**config.mk**
```make
export PLATFORM = ihp-sg13g2
export DESIGN_NAME = harmonic_sequencer
export DESIGN_NICKNAME = d
export VERILOG_FILES = /design/src/rtl/harmonic_sequencer_pkg.sv /design/src/rtl/harmonic_sequencer_gain_mac.sv /design/src/rtl/harmonic_sequencer.sv
export SDC_FILE = /design/constraint.sdc
export NUM_CORES = 1
export LEC_CHECK = 0
export BUFFER_PORTS_ARGS = -buffer_cell sg13g2_buf_2
export CELL_PAD_IN_SITES_DETAIL_PLACEMENT = 1
export CELL_PAD_IN_SITES_GLOBAL_PLACEMENT = 1
export CORE_MARGIN = 24
export CORE_UTILIZATION = 40
export CTS_CLUSTER_DIAMETER = 50
export DETAILED_ROUTE_END_ITERATION = 8
export HOLD_SLACK_MARGIN = 0.1
export PLACE_DENSITY = 0.75
export SYNTH_ARGS = -nofsm -noshare
export SYNTH_HDL_FRONTEND = slang
export SYNTH_SLANG_ARGS = --single-unit
export TNS_END_PERCENT = 50
```
**constraint.sdc**
```tcl
create_clock -name i_Clock -period 4.43 [get_ports i_Clock]
set_clock_uncertainty 0.05 [all_clocks]
set_input_delay 0.443 -clock i_Clock [delete_from_list [all_inputs] [get_ports i_Clock]]
set_output_delay 0.443 -clock i_Clock [all_outputs]
set_load 0.05 [all_outputs]
```
**src/rtl/harmonic_sequencer_pkg.sv**
```systemverilog
// Shared definitions for the harmonic sequencer: FSM encoding and datapath widths/shifts.
package harmonic_sequencer_pkg;

  typedef enum logic [2:0] {
    ST_IDLE,
    ST_WAIT_READY,
    ST_SETTLE,
    ST_CAPTURE,
    ST_ADVANCE,
    ST_PUBLISH
  } state_t;

  localparam int ACC_W      = 24;
  localparam int MIX_W      = 16;
  localparam int GAIN_SHIFT = 8;
  localparam int OUT_SHIFT  = 4;

endpackage

```
**src/rtl/harmonic_sequencer_gain_mac.sv**
```systemverilog
// Gain multiply-accumulate and output scaling/saturation for the harmonic mixer.
// Purely combinational (zero latency); no backpressure, the caller decides when to register.
module harmonic_gain_mac
  import harmonic_sequencer_pkg::*;
(
  input  logic signed [15:0]      sample,
  input  logic        [7:0]       gain,
  input  logic signed [ACC_W-1:0] acc,
  output logic signed [ACC_W-1:0] acc_sum,
  output logic signed [MIX_W-1:0] mix_sat
);

  localparam logic signed [ACC_W-1:0] MIX_MAX = 32767;
  localparam logic signed [ACC_W-1:0] MIX_MIN = -32768;

  logic signed [24:0]      product;
  logic signed [ACC_W-1:0] term;
  logic signed [ACC_W-1:0] acc_scaled;

  // Gain is unsigned: a zero sign bit keeps 255 meaning 255/256 rather than -1/256.
  assign product    = sample * $signed({1'b0, gain});
  assign term       = ACC_W'(product >>> GAIN_SHIFT);
  assign acc_sum    = acc + term;
  assign acc_scaled = acc >>> OUT_SHIFT;

  always_comb begin
    mix_sat = acc_scaled[MIX_W-1:0];
    if (acc_scaled > MIX_MAX) begin
      mix_sat = 16'sh7FFF;
    end else if (acc_scaled < MIX_MIN) begin
      mix_sat = 16'sh8000;
    end
  end

endmodule

```
**src/rtl/harmonic_sequencer.sv**
```systemverilog
// Walks harmonics 0..count-1 per sample strobe, accumulating gain-weighted sine values into one mix sample.
// Per harmonic: WAIT_READY dwell + 3 cycles, then one PUBLISH cycle; strobes arriving while busy are dropped and flagged.
module harmonic_sequencer
  import harmonic_sequencer_pkg::*;
#(
  parameter int MAX_HARMONICS = 64
) (
  input  logic               i_Clock,
  input  logic               i_Reset,
  input  logic               i_Sample_Clock,
  input  logic [7:0]         i_Harmonic_Count,
  input  logic [7:0]         i_Odd_Gain,
  input  logic [7:0]         i_Even_Gain,
  input  logic               i_Sample_Ready,
  input  logic signed [15:0] i_Sample_Value,
  input  logic               i_Freq_Too_High,
  output logic [7:0]         o_Harmonic,
  output logic               o_Next_Sample,
  output logic signed [15:0] o_Mix,
  output logic               o_Mix_Valid,
  output logic               o_Busy,
  output logic               o_Overrun
);

  state_t                  state;
  logic [7:0]              count_q;
  logic                    last_q;
  logic signed [ACC_W-1:0] acc;
  logic signed [ACC_W-1:0] acc_sum;
  logic signed [MIX_W-1:0] mix_sat;
  logic [7:0]              count_clamped;
  logic [7:0]              gain;
  logic                    is_last;

  always_comb begin
    count_clamped = i_Harmonic_Count;
    if (i_Harmonic_Count == 8'd0) begin
      count_clamped = 8'd1;
    end else if (int'(i_Harmonic_Count) > MAX_HARMONICS) begin
      count_clamped = 8'(MAX_HARMONICS);
    end
  end

  assign gain    = o_Harmonic[0] ? i_Odd_Gain : i_Even_Gain;
  assign is_last = (o_Harmonic == count_q - 8'd1) || i_Freq_Too_High;

  harmonic_gain_mac u_mac (
    .sample  (i_Sample_Value),
    .gain    (gain),
    .acc     (acc),
    .acc_sum (acc_sum),
    .mix_sat (mix_sat)
  );

  always_ff @(posedge i_Clock) begin
    if (i_Reset) begin
      state         <= ST_IDLE;
      count_q       <= 8'd0;
      last_q        <= 1'b0;
      acc           <= '0;
      o_Harmonic    <= 8'd0;
      o_Next_Sample <= 1'b0;
      o_Mix         <= '0;
      o_Mix_Valid   <= 1'b0;
      o_Busy        <= 1'b0;
      o_Overrun     <= 1'b0;
    end else begin
      o_Next_Sample <= 1'b0;
      o_Mix_Valid   <= 1'b0;
      // Includes the PUBLISH cycle, so a strobe racing the return to IDLE is dropped.
      if (i_Sample_Clock && state != ST_IDLE) begin
        o_Overrun <= 1'b1;
      end
      case (state)
        ST_IDLE: begin
          if (i_Sample_Clock) begin
            count_q <= count_clamped;
            acc     <= '0;
            o_Busy  <= 1'b1;
            state   <= ST_WAIT_READY;
          end
        end
        ST_WAIT_READY: begin
          if (i_Sample_Ready) begin
            state <= ST_SETTLE;
          end
        end
        ST_SETTLE: state <= ST_CAPTURE;
        ST_CAPTURE: begin
          acc           <= acc_sum;
          last_q        <= is_last;
          o_Next_Sample <= 1'b1;
          o_Harmonic    <= is_last ? 8'd0 : o_Harmonic + 8'd1;
          state         <= ST_ADVANCE;
        end
        ST_ADVANCE: state <= last_q ? ST_PUBLISH : ST_WAIT_READY;
        ST_PUBLISH: begin
          o_Mix       <= mix_sat;
          o_Mix_Valid <= 1'b1;
          o_Busy      <= 1'b0;
          state       <= ST_IDLE;
        end
        default: begin
          o_Busy <= 1'b0;
          state  <= ST_IDLE;
        end
      endcase
    end
  end

endmodule

```
=== Word level (Yosys, flattened, before mapping) ===
Cells that the tools add are included.

* Bits in registers: 64
* Output and inout bits: 28
* Logic and storage cells: 53

* $add $sub $neg: 3
* $mul: 1
* Order comparisons: 3
* Eq/ne operators: 8
* Muxes and demuxes: 16
* Bitwise gates (word level): 1
* Reduce and logical (&&, ||, !) cells: 11

{| class="wikitable"
|+ Operator list
! cell !! count
|-
| 24-bit case mux with 2 select lines || 1
|-
| 16-bit two-way mux || 2
|-
| 8-bit two-way mux || 4
|-
| 16-bit by 9-bit multiplier with 25-bit output || 1
|-
| 24-bit by 17-bit adder with 24-bit output || 1
|-
| 24-bit two-way mux || 1
|-
| 20-bit by 16-bit greater-than comparator with 1-bit output (second input constant) || 1
|-
| 20-bit by 16-bit < comparator with 1-bit output (second input constant) || 1
|-
| 3-bit case mux with 5 select lines || 1
|-
| 3-bit two-way mux || 3
|-
| 8-bit by 1-bit adder with 8-bit output (second input constant) || 1
|-
| 8-bit == test || 1
|-
| 8-bit by 7-bit greater-than comparator with 1-bit output (second input constant) || 1
|-
| 8-bit zero test || 1
|-
| 2-bit AND reduction || 4
|-
| 8-bit by 1-bit subtractor with 8-bit output (second input constant) || 1
|-
| 3-bit by 2-bit == test with 1-bit output (second input constant) || 2
|-
| 3-bit == test (second input constant) || 2
|-
| 2-bit inequality test (second input constant) || 2
|-
| 4-bit OR reduction || 1
|-
| 3-bit by 1-bit == test with 1-bit output (second input constant) || 1
|-
| 3-bit zero test || 1
|-
| 1-bit two-way mux || 3
|-
| 3-bit nonzero test || 1
|-
| other kinds (5) || 5
|}

=== Logic depth before layout (Yosys ltp) ===
Gate-level depths: netlist of run 1.

* Word-level depth: 4
* Depth in mapped cells: 39

=== Modules after synthesis ===
Synthesis of run 1 repeated with hierarchy kept, for this count alone.

* Cell total of the unflattened synthesis: 1482
* Area, all modules: 17383.2 um^2

{| class="wikitable"
|+ Modules (own cells, without submodules)
! module !! times used !! cells each !! area an instance (um^2) !! sequential area each (um^2)
|-
| harmonic_gain_mac || 1 || 1168 || 11968.3 || 0.0
|-
| harmonic_sequencer || 1 || 314 || 5415.0 || 3086.3
|}

=== Worst setup path after synthesis of run 1 ===
OpenSTA, ideal clock, no wires.

* Path kind: reg-to-reg
* Start: register o_Harmonic[0]
* End: register acc[18]
* Data arrival time: 4.601 ns
* Required time: 4.260 ns
* Setup slack: -0.341 ns
* Cell stages (with the launch flop): 39
* Path buffers: 13
* Cell sequence: dfrbpq_1 -> buf_8 -> mux2_2 -> buf_16 -> a221oi_1 -> buf_2 -> or3_2 -> buf_8 -> and4_1 -> buf_8 -> and2_2 -> buf_1 -> nor4_1 -> or4_1 -> buf_2 -> or2_1 -> buf_4 -> nand2_2 -> [3 not listed] -> a21o_1 -> buf_8 -> nand3_1 -> a21o_1 -> o21ai_1 -> xnor2_1 -> nor4_1 -> nor4_2 -> a221oi_1 -> buf_4 -> nor3_2 -> or3_1 -> a221oi_1 -> buf_4 -> buf_16 -> mux2_1 -> o21ai_1 -> nor2b_1

* Longest elaborated chain between the ends: 4

{| class="wikitable"
|+ Ends and longest elaborated chain
! element !! line !! text
|-
| start: declaration || harmonic_sequencer.sv:17 || <nowiki>output logic [7:0] o_Harmonic,</nowiki>
|-
| start signal: assignment || harmonic_sequencer.sv:93 || <nowiki>o_Harmonic <= is_last ? 8'd0 : o_Harmonic + 8'd1;</nowiki>
|-
| 8-bit two-way mux || harmonic_sequencer.sv:44 || <nowiki>assign gain = o_Harmonic[0] ? i_Odd_Gain : i_Even_Gain;</nowiki>
|-
| 16-bit by 9-bit multiplier with 25-bit output || harmonic_sequencer_gain_mac.sv:21 || <nowiki>assign product = sample * $signed({1'b0, gain});</nowiki>
|-
| 24-bit by 17-bit adder with 24-bit output || harmonic_sequencer_gain_mac.sv:23 || <nowiki>assign acc_sum = acc + term;</nowiki>
|-
| 24-bit case mux with 2 select lines || harmonic_sequencer.sv:74 || <nowiki>case (state)</nowiki>
|-
| end signal: assignment || harmonic_sequencer.sv:90 || <nowiki>acc <= acc_sum;</nowiki>
|-
| end: declaration || harmonic_sequencer.sv:28 || <nowiki>logic signed [ACC_W-1:0] acc;</nowiki>
|}

Every way passes these cells.
A chain may end at the register's enable or synchronous reset.

=== Worst setup path after layout of run 1 ===
* Start: register o_Harmonic[0]
* End: register acc[21]

The elaborated chain is that of the path after synthesis.

==> reports/results.ini, run 1 <==
[timing]
timing.fmax_ghz=0.195
setup_viol=14
worst_case_headroom_to_the_max_slew_limit=0.792
finalHoldViolCount=0
max_slew.worst_pin.slew_ns=0.521
sum_of_negative_setup_slack_ns=-7.05
rsz0062_at_grt=yes
maxSlewViolCount=0
min_period_ns=5.13
worst_hold_slack_ns=0.243
post-route-worst-setup-slack_ns=-0.703
fin_crit_sh=1.16
drv_fanout=1

[worst_setup_path]
endpoint_kind=register
critPathSlowestCell=sg13g2_a221oi_1
most_used_cell_cp=sg13g2_buf_2
worstReg2RegEnd=acc[21]
worst_setup_path_start_kind=register
required_ns=4.55
regToRegStartpoint=o_Harmonic[0]
startpoint_to_endpoint_class_of_the_critical_path=register to register
rr_worst_depth=36
r2r_setup_slack_ns=-0.70
path_max_fanout=8
arrival_ns=5.26
cp_slowest_stage_delay_ns=0.25

[logic_synthesis]
synth_seq_cells=63
yosysUniqueCellTypes=44
postSynthCellCount=1748
yosys_most_used_dff=sg13g2_dfrbpq_1
yosys.cell_count.top_type=sg13g2_nand2_1
yosys.area.top_type_share=0.148
synthesis.yosys.warnings=1
synth.top_cells.by_area=sg13g2_dfrbpq_1 (15%), sg13g2_xnor2_1 (8.7%), sg13g2_o21ai_1 (7.8%), sg13g2_nand2_1 (6.5%), sg13g2_a21oi_1 (5.4%)
synth_seq_area_share=0.148
synth_top_cell_by_area=sg13g2_dfrbpq_1
ys_top_cells_by_count=sg13g2_nand2_1 (187), sg13g2_o21ai_1 (178), sg13g2_nor2_1 (148)
postSynthAreaPerCell_um2=11.9
synthesis.area_um2=20800

[clock_tree]
h_tree_levels=4
cts.root.buffer_cell=sg13g2_buf_8
clkLatencyLatePin_ns=0.29
cts_sinks=63
clk_transition_reported_paths_ns=0.03
cts_tree=built
clock_tree.buffer_depth=2
cts-buffers-inserted=17
cts_hold_repair.buffers=0

[route]
ant_nets=0
wirelength_um=55900
route.detailed.drc=0
drt_iter0_drc=898
routed_wire_length_per_instance_um=23.7
detailroute.via_count=14100
drt_pass1_iterations=5
drt-vias-per-instance=5.98

[grt]
top_usage_layer=Metal2
via_count_of_the_first_global_routing_pass=14000
grt_remaining_overflow=0
gr-usage-metal4=0.000616
grt.metal2_usage=0.233
grt_first_pass_wirelength_um=86000
grt_max_degree=17
groute.layer.metal3.usage=0.135
grt_antenna_before_repair=0
grt.total_usage=0.0898

[die]
die_w_um=276
initial_utilization=0.409
fp-row-count=59
design.die.area_um2=76300
nWellTaps=0
die_height_um=276
standard_cell_core_area_um2=50800
floorplan.io_pins=73

[power]
clockPowerShare=0.162
pwr-share-comb=0.670
max-vdd-ir-drop_v=0.0118
total_leakage_power_nw=1420
internal_power_mw=2.98
sequentialPowerShare=0.168
powerDensity_nw_per_um2=192
power_switching_share=0.392
total_net_switching_power_mw=1.93

[hold_path]
whs_endpoint=o_Mix[14]
worstHoldPathType=register to register
worstHoldStart=o_Mix[14]
hold_depth=2

[layout]
synth_to_layout_area_growth_pct=23.2
layout.nets=2386
drive_gt1_frac=0.123
n_antenna_cell=0

[placement]
place.port_buffers=72
post-place-ws_ns=-0.552
dp.final_hpwl_um=42800
routabilityCongestion=0.519

[outcome]
failed_checks=max-fanout violations, negative setup slack
status=finished with violations

[job]
max_cap_violations=0

cells by family (layout without fill, tap and decap cells):
| logic type | Yosys count | count (layout) | synth area share |
|---|---|---|---|
| xor+xnor | 182 | 182 | 0.127 |
| flops | 63 | 63 | 0.148 |
| simple gates | 722 | 722 | 0.306 |
| other cells | 1 | 63 | 0.000349 |
| compound gates | 472 | 472 | 0.235 |
| buf+inv | 287 | 831 | 0.164 |
| mux | 21 | 21 | 0.0188 |
cell type report:
type	count	area [um^2]
Inverter	49	274
Clock inverter	1	5.44
Sequential cell	63	3090
Timing Repair Buffer	750	6460
Multi-Input combinational cell	1397	14500
Fill cell	4073	25200
Tie cell	63	457
Clock buffer	31	851
flip-flops by register name, summed over array words and instances, names as in the netlist:
name,count
o_Overrun,1
o_Next_Sample,1
acc,24
o_Harmonic,8
o_Mix,16
last_q,1
state,3
o_Mix_Valid,1
o_Busy,1
count_q,7
metal layers:
layer   wire length (um)  vias up
Metal5                23        -
Metal4              2560        5
Metal3             23100      484
Metal2             30200     6437
Metal1                 -     7149
metrics by stage:
step / utilization / cells / area [um^2] / power, mW
finish: 0.504 / 2354 / 25600 / 4.91
global route: 0.504 / 2354 / 25600 / 5.24
CTS: 0.490 / 2311 / 24900 / 4.41
detailed placement: 0.458 / 2210 / 23300 / 3.33
global placement: 0.458 / 2210 / 23300 / 3.19
floorplan: - / 1810 / 21300 / 2.69
timing repair:
action	4_1_cts	5_1_grt
endpoints found under the hold margin	0	0
gates resized for setup	50	49
setup endpoints to repair	13	17
setup buffers	71	49
pin swaps	90	83
gates cloned	0	0
critical path: cells and delay by family (launching register included):
kind	cells	cell delay [ns]
flip-flops	1	0.20
buffers and inverters	11	1.28
AO/OA/AOI/OAI	11	1.83
AND/OR/NAND/NOR	11	1.24
XOR/XNOR	3	0.41
worst max-delay path by stage:
stage | startpoint | to | cells past startpoint
after detailed placement | i_Odd_Gain[5] | acc[22] | 33
final | o_Harmonic[0] | acc[21] | 36
after CTS | o_Harmonic[0] | acc[23] | 33
after global routing | o_Harmonic[0] | acc[21] | 36
after global placement | i_Odd_Gain[5] | acc[18] | 32
after floorplan | i_Even_Gain[4] | acc[18] | 38
cells in the final DEF, fill, tap and decap left out, drive strengths merged, types with 33 or more instances in the layout:
master / n
a21o: 50
a21oi: 128
a221oi: 53
a22oi: 63
and2: 80
buf: 781
dfrbpq: 63
inv: 50
nand2: 196
nand2b: 42
nand3: 49
nand4: 37
nor2: 148
nor3: 33
o21ai: 178
or2: 33
tiehi: 63
xnor2: 125
xor2: 57
power groups by stage:
stage | clock network, mW | logic, mW | registers, mW
2_1_floorplan | 0 | 1.87 | 0.818
3_3_place_gp | 0 | 2.36 | 0.829
3_5_place_dp | 0 | 2.50 | 0.832
4_1_cts | 0.806 | 2.78 | 0.825
5_1_grt | 0.833 | 3.58 | 0.829
6_report | 0.795 | 3.29 | 0.826
Note: power is estimated with default switching activity, not from simulation.
==> run 2: changes to the inputs <==
CTS_CLUSTER_DIAMETER = not set   (was 50)
TNS_END_PERCENT = 5   (was 50)
==> run 2 against run 1 <==
The run still ends with max-fanout violations, negative setup slack unresolved. Sequential share of layout area grew 0.26 points. Count of clock-buffer cells in the layout is the same. Total power shrank 4.6%. Die area is the same. Worst setup slack lost 0.044 ns.
==> reports/results.ini, run 2 (synthesis gave the netlist of run 1 again) <==
[route]
metal3WireLength_um=23300  ; was 23100 um
drt-vias-per-instance=5.96  ; was 5.98
wl_metal4_um=3030  ; was 2560 um
drt_iter0_drc=831  ; was 898
detailroute.via_count=14000  ; was 14100
wirelength_um=56800  ; was 55900 um
drt_pass1_iterations=4  ; was 5
drt-metal2-wl_um=30400  ; was 30200 um
routed_wire_length_per_instance_um=24.1  ; was 23.7 um
ant_nets=0  ; unchanged
route.detailed.drc=0  ; unchanged
top_layer_used=Metal5  ; unchanged

[layout]
flip_flop_count_of_the_largest_register_after_layout=24  ; unchanged
multiInputGateArea_um2=14400  ; was 14500 um^2
synth_to_layout_area_growth_pct=20.6  ; was 23.2%
final_core_utilization=0.494  ; was 0.504
n_fill_cell=4134  ; was 4073
layout.cells.most_common=sg13g2_buf_1  ; unchanged
final_area_um2=25100  ; was 25600 um^2
most-common-layout-cells=sg13g2_buf_1 (600), sg13g2_nand2_1 (183), sg13g2_o21ai_1 (178)  ; was sg13g2_buf_1 (574), sg13g2_nand2_1 (179), sg13g2_o21ai_1 (178)
layout.nets=2386  ; unchanged
n_antenna_cell=0  ; unchanged
layoutNonFillerInstCount=2354  ; unchanged
top_reg_by_flops=acc  ; unchanged
ff_latch_area_um2=3090  ; unchanged
reg_top3=acc (24), o_Mix (16), o_Harmonic (8)  ; unchanged
drive_gt1_frac=0.105  ; was 0.123

[power]
power_switching_share=0.406  ; was 0.392
sequentialPowerShare=0.176  ; was 0.168
pwr-share-comb=0.656  ; was 0.670
total_leakage_power_nw=1440  ; was 1420 nW
internal_power_mw=2.78  ; was 2.98 mW
total_net_switching_power_mw=1.90  ; was 1.93 mW
powerDensity_nw_per_um2=187  ; was 192 nW/um^2
clockPowerShare=0.168  ; was 0.162
max-vdd-ir-drop_v=0.0143  ; was 0.0118 V

[placement]
routabilityCongestion=0.521  ; was 0.519
dp.final_hpwl_um=42600  ; was 42800 um
post_dp_cell_area_um2=23100  ; was 23300 um^2
place.port_buffers=72  ; unchanged
placedCellCount=2198  ; was 2210

[die]
die_w_um=276  ; unchanged
standard_cell_core_area_um2=50800  ; unchanged
floorplan.io_pins=73  ; unchanged
initial_utilization=0.409  ; unchanged
nWellTaps=0  ; unchanged
die_height_um=276  ; unchanged
fp-row-count=59  ; unchanged
design.die.area_um2=76300  ; unchanged

[clock_tree]
clk_transition_reported_paths_ns=0.03  ; about the same
cts_sinks=63  ; unchanged
clock_tree.buffer_depth=2  ; unchanged
h_tree_levels=4  ; unchanged
clkLatencyLatePin_ns=0.29  ; about the same
cts.root.buffer_cell=sg13g2_buf_8  ; unchanged
cts_tree=built  ; unchanged
cts-buffers-inserted=17  ; unchanged

[grt]
grt.total_usage=0.0936  ; was 0.0898
grt_remaining_overflow=0  ; unchanged
grt_max_degree=17  ; unchanged
via_count_of_the_first_global_routing_pass=14200  ; was 14000
grt_antenna_before_repair=0  ; unchanged
grt_first_pass_wirelength_um=89000  ; was 86000 um

[timing]
timing.fmax_ghz=0.193  ; was 0.195 GHz
rsz0062_at_grt=yes  ; unchanged
post-route-worst-setup-slack_ns=-0.747  ; was -0.703 ns
worst_hold_slack_ns=0.234  ; was 0.243 ns
fin_crit_sh=1.17  ; was 1.16
worst_case_headroom_to_the_max_slew_limit=0.782  ; was 0.792
maxSlewViolCount=0  ; unchanged
drv_fanout=1  ; unchanged
max_slew.worst_pin.slew_ns=0.548  ; was 0.521 ns
sum_of_negative_setup_slack_ns=-10.12  ; was -7.05 ns
min_period_ns=5.18  ; was 5.13 ns
setup_viol=17  ; was 14
finalHoldViolCount=0  ; unchanged

[worst_setup_path]
worst_setup_path_start_kind=register  ; unchanged
path_max_fanout=8  ; unchanged
startpoint_to_endpoint_class_of_the_critical_path=register to register  ; unchanged
required_ns=4.56  ; was 4.55 ns
endpoint_kind=register  ; unchanged
critPathSlowestCell=sg13g2_dfrbpq_2  ; was sg13g2_a221oi_1
most_used_cell_cp=sg13g2_buf_2  ; unchanged
arrival_ns=5.31  ; was 5.26 ns
cp_slowest_stage_delay_ns=0.26  ; was 0.25 ns

[job]
max_cap_violations=0  ; unchanged

[outcome]
status=finished with violations  ; unchanged
failed_checks=max-fanout violations, negative setup slack  ; unchanged

[hold_path]
worstHoldPathType=register to register  ; unchanged

## run 2: critical path: cells and delay by family, from the launching register on
kind	cells	cell delay (ns)
multiplexers	1	0.24
AND/OR/NAND/NOR	12	1.47
AO/OA/AOI/OAI	10	1.52
XOR/XNOR	1	0.12
flip-flops	1	0.26
buffers and inverters	12	1.40
## run 2: per-stage QoR
step                      setup slack (ns)  total power, mW
after floorplan                     -0.150             2.69
after global placement              -0.316             3.17
after detailed placement            -0.610             3.32
after CTS                           -0.339             4.39
after global routing                 -1.07             5.02
final                               -0.747             4.69
## run 2: cell type report
| cell class | count | share of cell area |
|---|---|---|
| Timing Repair Buffer | 750 | 0.238 |
| Clock buffer | 31 | 0.0339 |
| Multi-Input combinational cell | 1397 | 0.576 |
| Sequential cell | 63 | 0.123 |
| Inverter | 49 | 0.0109 |
| Clock inverter | 1 | 0.000217 |
| Tie cell | 63 | 0.0182 |
## run 2: what timing repair did
action,in CTS,in global routing
pin swaps,53,50
setup endpoints to repair,13,18
cloned,0,0
resized for setup,17,33
hold buffers,0,0
setup buffers,104,31
## run 2: final timing paths
check / startpoint / end / slack [ns] / cells after the start
worst max-delay path: o_Harmonic[0] / acc[23] / -0.75 / 36
worst min-delay path: o_Overrun / o_Overrun / 0.23 / 2
worst max register to register: o_Harmonic[0] / acc[23] / -0.75 / 36
worst min register to register: o_Overrun / o_Overrun / 0.23 / 2
## run 2: power by group through the flow
stage / clock network (mW) / registers [mW] / logic, mW
2_1_floorplan: 0 / 0.818 / 1.87
3_3_place_gp: 0 / 0.828 / 2.34
3_5_place_dp: 0 / 0.830 / 2.49
4_1_cts: 0.803 / 0.824 / 2.77
5_1_grt: 0.826 / 0.827 / 3.37
6_report: 0.790 / 0.824 / 3.07
## run 2: layer usage
layer | vias up | track usage
Metal5 | - | 0
Metal4 | 2 | 0.00370
Metal3 | 478 | 0.140
Metal2 | 6421 | 0.242
Metal1 | 7139 | -
==> run 3: changes to the inputs <==
CELL_PAD_IN_SITES_DETAIL_PLACEMENT = not set   (was 1)
CELL_PAD_IN_SITES_GLOBAL_PLACEMENT = not set   (was 1)
PLACE_DENSITY = 0.6   (was 0.75)
clock period = 4.2 ns   (was 4.43 ns; I/O delays follow)
==> run 3 against run 2 <==
Total power decreased by 5.4%. Die area unchanged. Fmax increased by 7.5%. Via count decreased by 5.7%. Combinational power decreased by 11%. Highest routed layer is now Metal4. The run still ends with max-fanout violations, negative setup slack unresolved. Critical path depth decreased by 1. Register-to-register slack improved by 0.13 ns. Sequential cell count unchanged. Sequential power increased by 5.2%. Worst setup slack improved by 0.13 ns. First-iteration DRC count decreased by 16%.
==> reports/results.ini, run 3 (synthesis gave the netlist of run 1 again) <==
[outcome]
status=finished with violations  ; unchanged
failed_checks=max-fanout violations, negative setup slack  ; unchanged

[worst_setup_path]
startpoint_to_endpoint_class_of_the_critical_path=register to register  ; unchanged
crit_path_start=o_Harmonic[0]  ; unchanged
path_max_fanout=8  ; unchanged
arrival_ns=4.94  ; was 5.31 ns
worst_setup_path_start_kind=register  ; unchanged
critPathSlowestCell=sg13g2_or4_1  ; was sg13g2_dfrbpq_2
regToRegStartpoint=o_Harmonic[0]  ; unchanged
endpoint_kind=register  ; unchanged
cp_slowest_stage_delay_ns=0.26  ; about the same
most_used_cell_cp=sg13g2_buf_1  ; was sg13g2_buf_2
required_ns=4.33  ; was 4.56 ns

[timing]
post-route-worst-setup-slack_ns=-0.615  ; was -0.747 ns
setup_viol=16  ; was 17
drv_fanout=1  ; unchanged
finalHoldViolCount=0  ; unchanged
max_slew.worst_pin.slew_ns=0.451  ; was 0.548 ns
sum_of_negative_setup_slack_ns=-7.39  ; was -10.12 ns
fin_crit_sh=1.15  ; was 1.17
min_period_ns=4.82  ; was 5.18 ns
rsz0062_at_grt=yes  ; unchanged
timing.fmax_ghz=0.208  ; was 0.193 GHz
worst_case_headroom_to_the_max_slew_limit=0.820  ; was 0.782
maxSlewViolCount=0  ; unchanged

[grt]
grt_remaining_overflow=0  ; unchanged
grt_max_degree=17  ; unchanged
grt.total_usage=0.0759  ; was 0.0936
grt_antenna_before_repair=0  ; unchanged
grt_first_pass_wirelength_um=73200  ; was 89000 um
via_count_of_the_first_global_routing_pass=12900  ; was 14200

[route]
drt-metal2-wl_um=22800  ; was 30400 um
detailroute.via_count=13200  ; was 14000
drt-vias-per-instance=5.61  ; was 5.96
routed_wire_length_per_instance_um=19.2  ; was 24.1 um
metal3WireLength_um=21000  ; was 23300 um
wirelength_um=45200  ; was 56800 um
drt_iter0_drc=697  ; was 831
drt_pass1_iterations=5  ; was 4
route.detailed.drc=0  ; unchanged
top_layer_used=Metal4  ; was Metal5
wl_metal4_um=1510  ; was 3030 um
ant_nets=0  ; unchanged

[layout]
synth_to_layout_area_growth_pct=21.5  ; was 20.6%
top_reg_by_flops=acc  ; unchanged
layout.nets=2391  ; was 2386
layout.cells.most_common=sg13g2_buf_1  ; unchanged
reg_top3=acc (24), o_Mix (16), o_Harmonic (8)  ; unchanged
flip_flop_count_of_the_largest_register_after_layout=24  ; unchanged
drive_gt1_frac=0.105  ; about the same
most-common-layout-cells=sg13g2_buf_1 (610), sg13g2_nand2_1 (182), sg13g2_o21ai_1 (178)  ; was sg13g2_buf_1 (600), sg13g2_nand2_1 (183), sg13g2_o21ai_1 (178)
n_antenna_cell=0  ; unchanged

[die]
standard_cell_core_area_um2=50800  ; unchanged
nWellTaps=0  ; unchanged
initial_utilization=0.409  ; unchanged
design.die.area_um2=76300  ; unchanged
die_w_um=276  ; unchanged
floorplan.io_pins=73  ; unchanged
die_height_um=276  ; unchanged
fp-row-count=59  ; unchanged

[clock_tree]
cts_tree=built  ; unchanged
cts_hold_repair.buffers=0  ; unchanged
cts_sinks=63  ; unchanged
cts.root.buffer_cell=sg13g2_buf_8  ; unchanged
clk_transition_reported_paths_ns=0.03  ; about the same
cts-buffers-inserted=17  ; unchanged
clock_tree.buffer_depth=2  ; unchanged
h_tree_levels=4  ; unchanged
clkLatencyLatePin_ns=0.29  ; about the same

[power]
max-vdd-ir-drop_v=0.00305  ; was 0.0143 V
total_leakage_power_nw=1710  ; was 1440 nW
powerDensity_nw_per_um2=175  ; was 187 nW/um^2

[placement]
routabilityCongestion=0.519  ; was 0.521
dp.final_hpwl_um=37100  ; was 42600 um
place.port_buffers=72  ; unchanged
post-place-ws_ns=-0.610  ; about the same

[job]
max_cap_violations=0  ; unchanged

[hold_path]
worstHoldStart=o_Overrun  ; unchanged
worstHoldPathType=register to register  ; unchanged

## run 3: cell count changes in the layout (fill, tap and decap cells not counted), sizes merged
cell and change:
buf +5
## run 3: area by class of cell
cell class,count,area [um^2]
Timing Repair Buffer,755,6150
Multi-Input combinational cell,1397,14500
Clock buffer,31,851
Sequential cell,63,3090
Inverter,49,274
Fill cell,3184,25600
Clock inverter,1,5.44
Tie cell,63,457
## run 3: timing repair
action,CTS,global route
pin swaps,61,58
setup buffers,59,38
setup endpoints to repair,13,18
resized for setup,18,28
## run 3: worst paths after layout
check,slack (ns),depth (start not counted),to
setup reg to reg,-0.62,35,acc[23]
hold reg to reg,0.23,2,o_Overrun
setup / recovery,-0.62,35,acc[23]
hold / removal,0.23,2,o_Overrun
## run 3: through the flow
step | cell area [um^2] | hold WS [ns] | cells | util | power (mW)
3_5_place_dp | 23500 | 0.229 | 2231 | 0.461 | 3.42
4_1_cts | 24800 | 0.237 | 2322 | 0.489 | 4.33
2_1_floorplan | 21300 | 0.228 | 1810 | - | 2.83
5_1_grt | 25300 | 0.244 | 2359 | 0.497 | 4.78
6_report | 25300 | 0.231 | 2359 | 0.497 | 4.44
3_3_place_gp | 23400 | 0.224 | 2230 | 0.461 | 3.36
## run 3: report_power, final
part	switching, mW	internal (mW)	total [mW]
sequential	0.0196	0.848	0.867
combinational	1.43	1.31	2.74
clock	0.219	0.607	0.828
total	1.67	2.77	4.44
## run 3: critical path, delay by kind of cell, from the launching register on
kind	cells	cell delay [ns]
flops	1	0.25
xor+xnor	2	0.33
simple gates	13	1.62
buf+inv	10	1.08
mux	1	0.19
compound gates	9	1.15
## run 3: metal layers
layer | GRT usage | vias up
Metal1 | - | 7140
Metal2 | 0.179 | 5775
Metal3 | 0.129 | 326
Metal4 | 0.000280 | 0
Metal5 | 0 | -
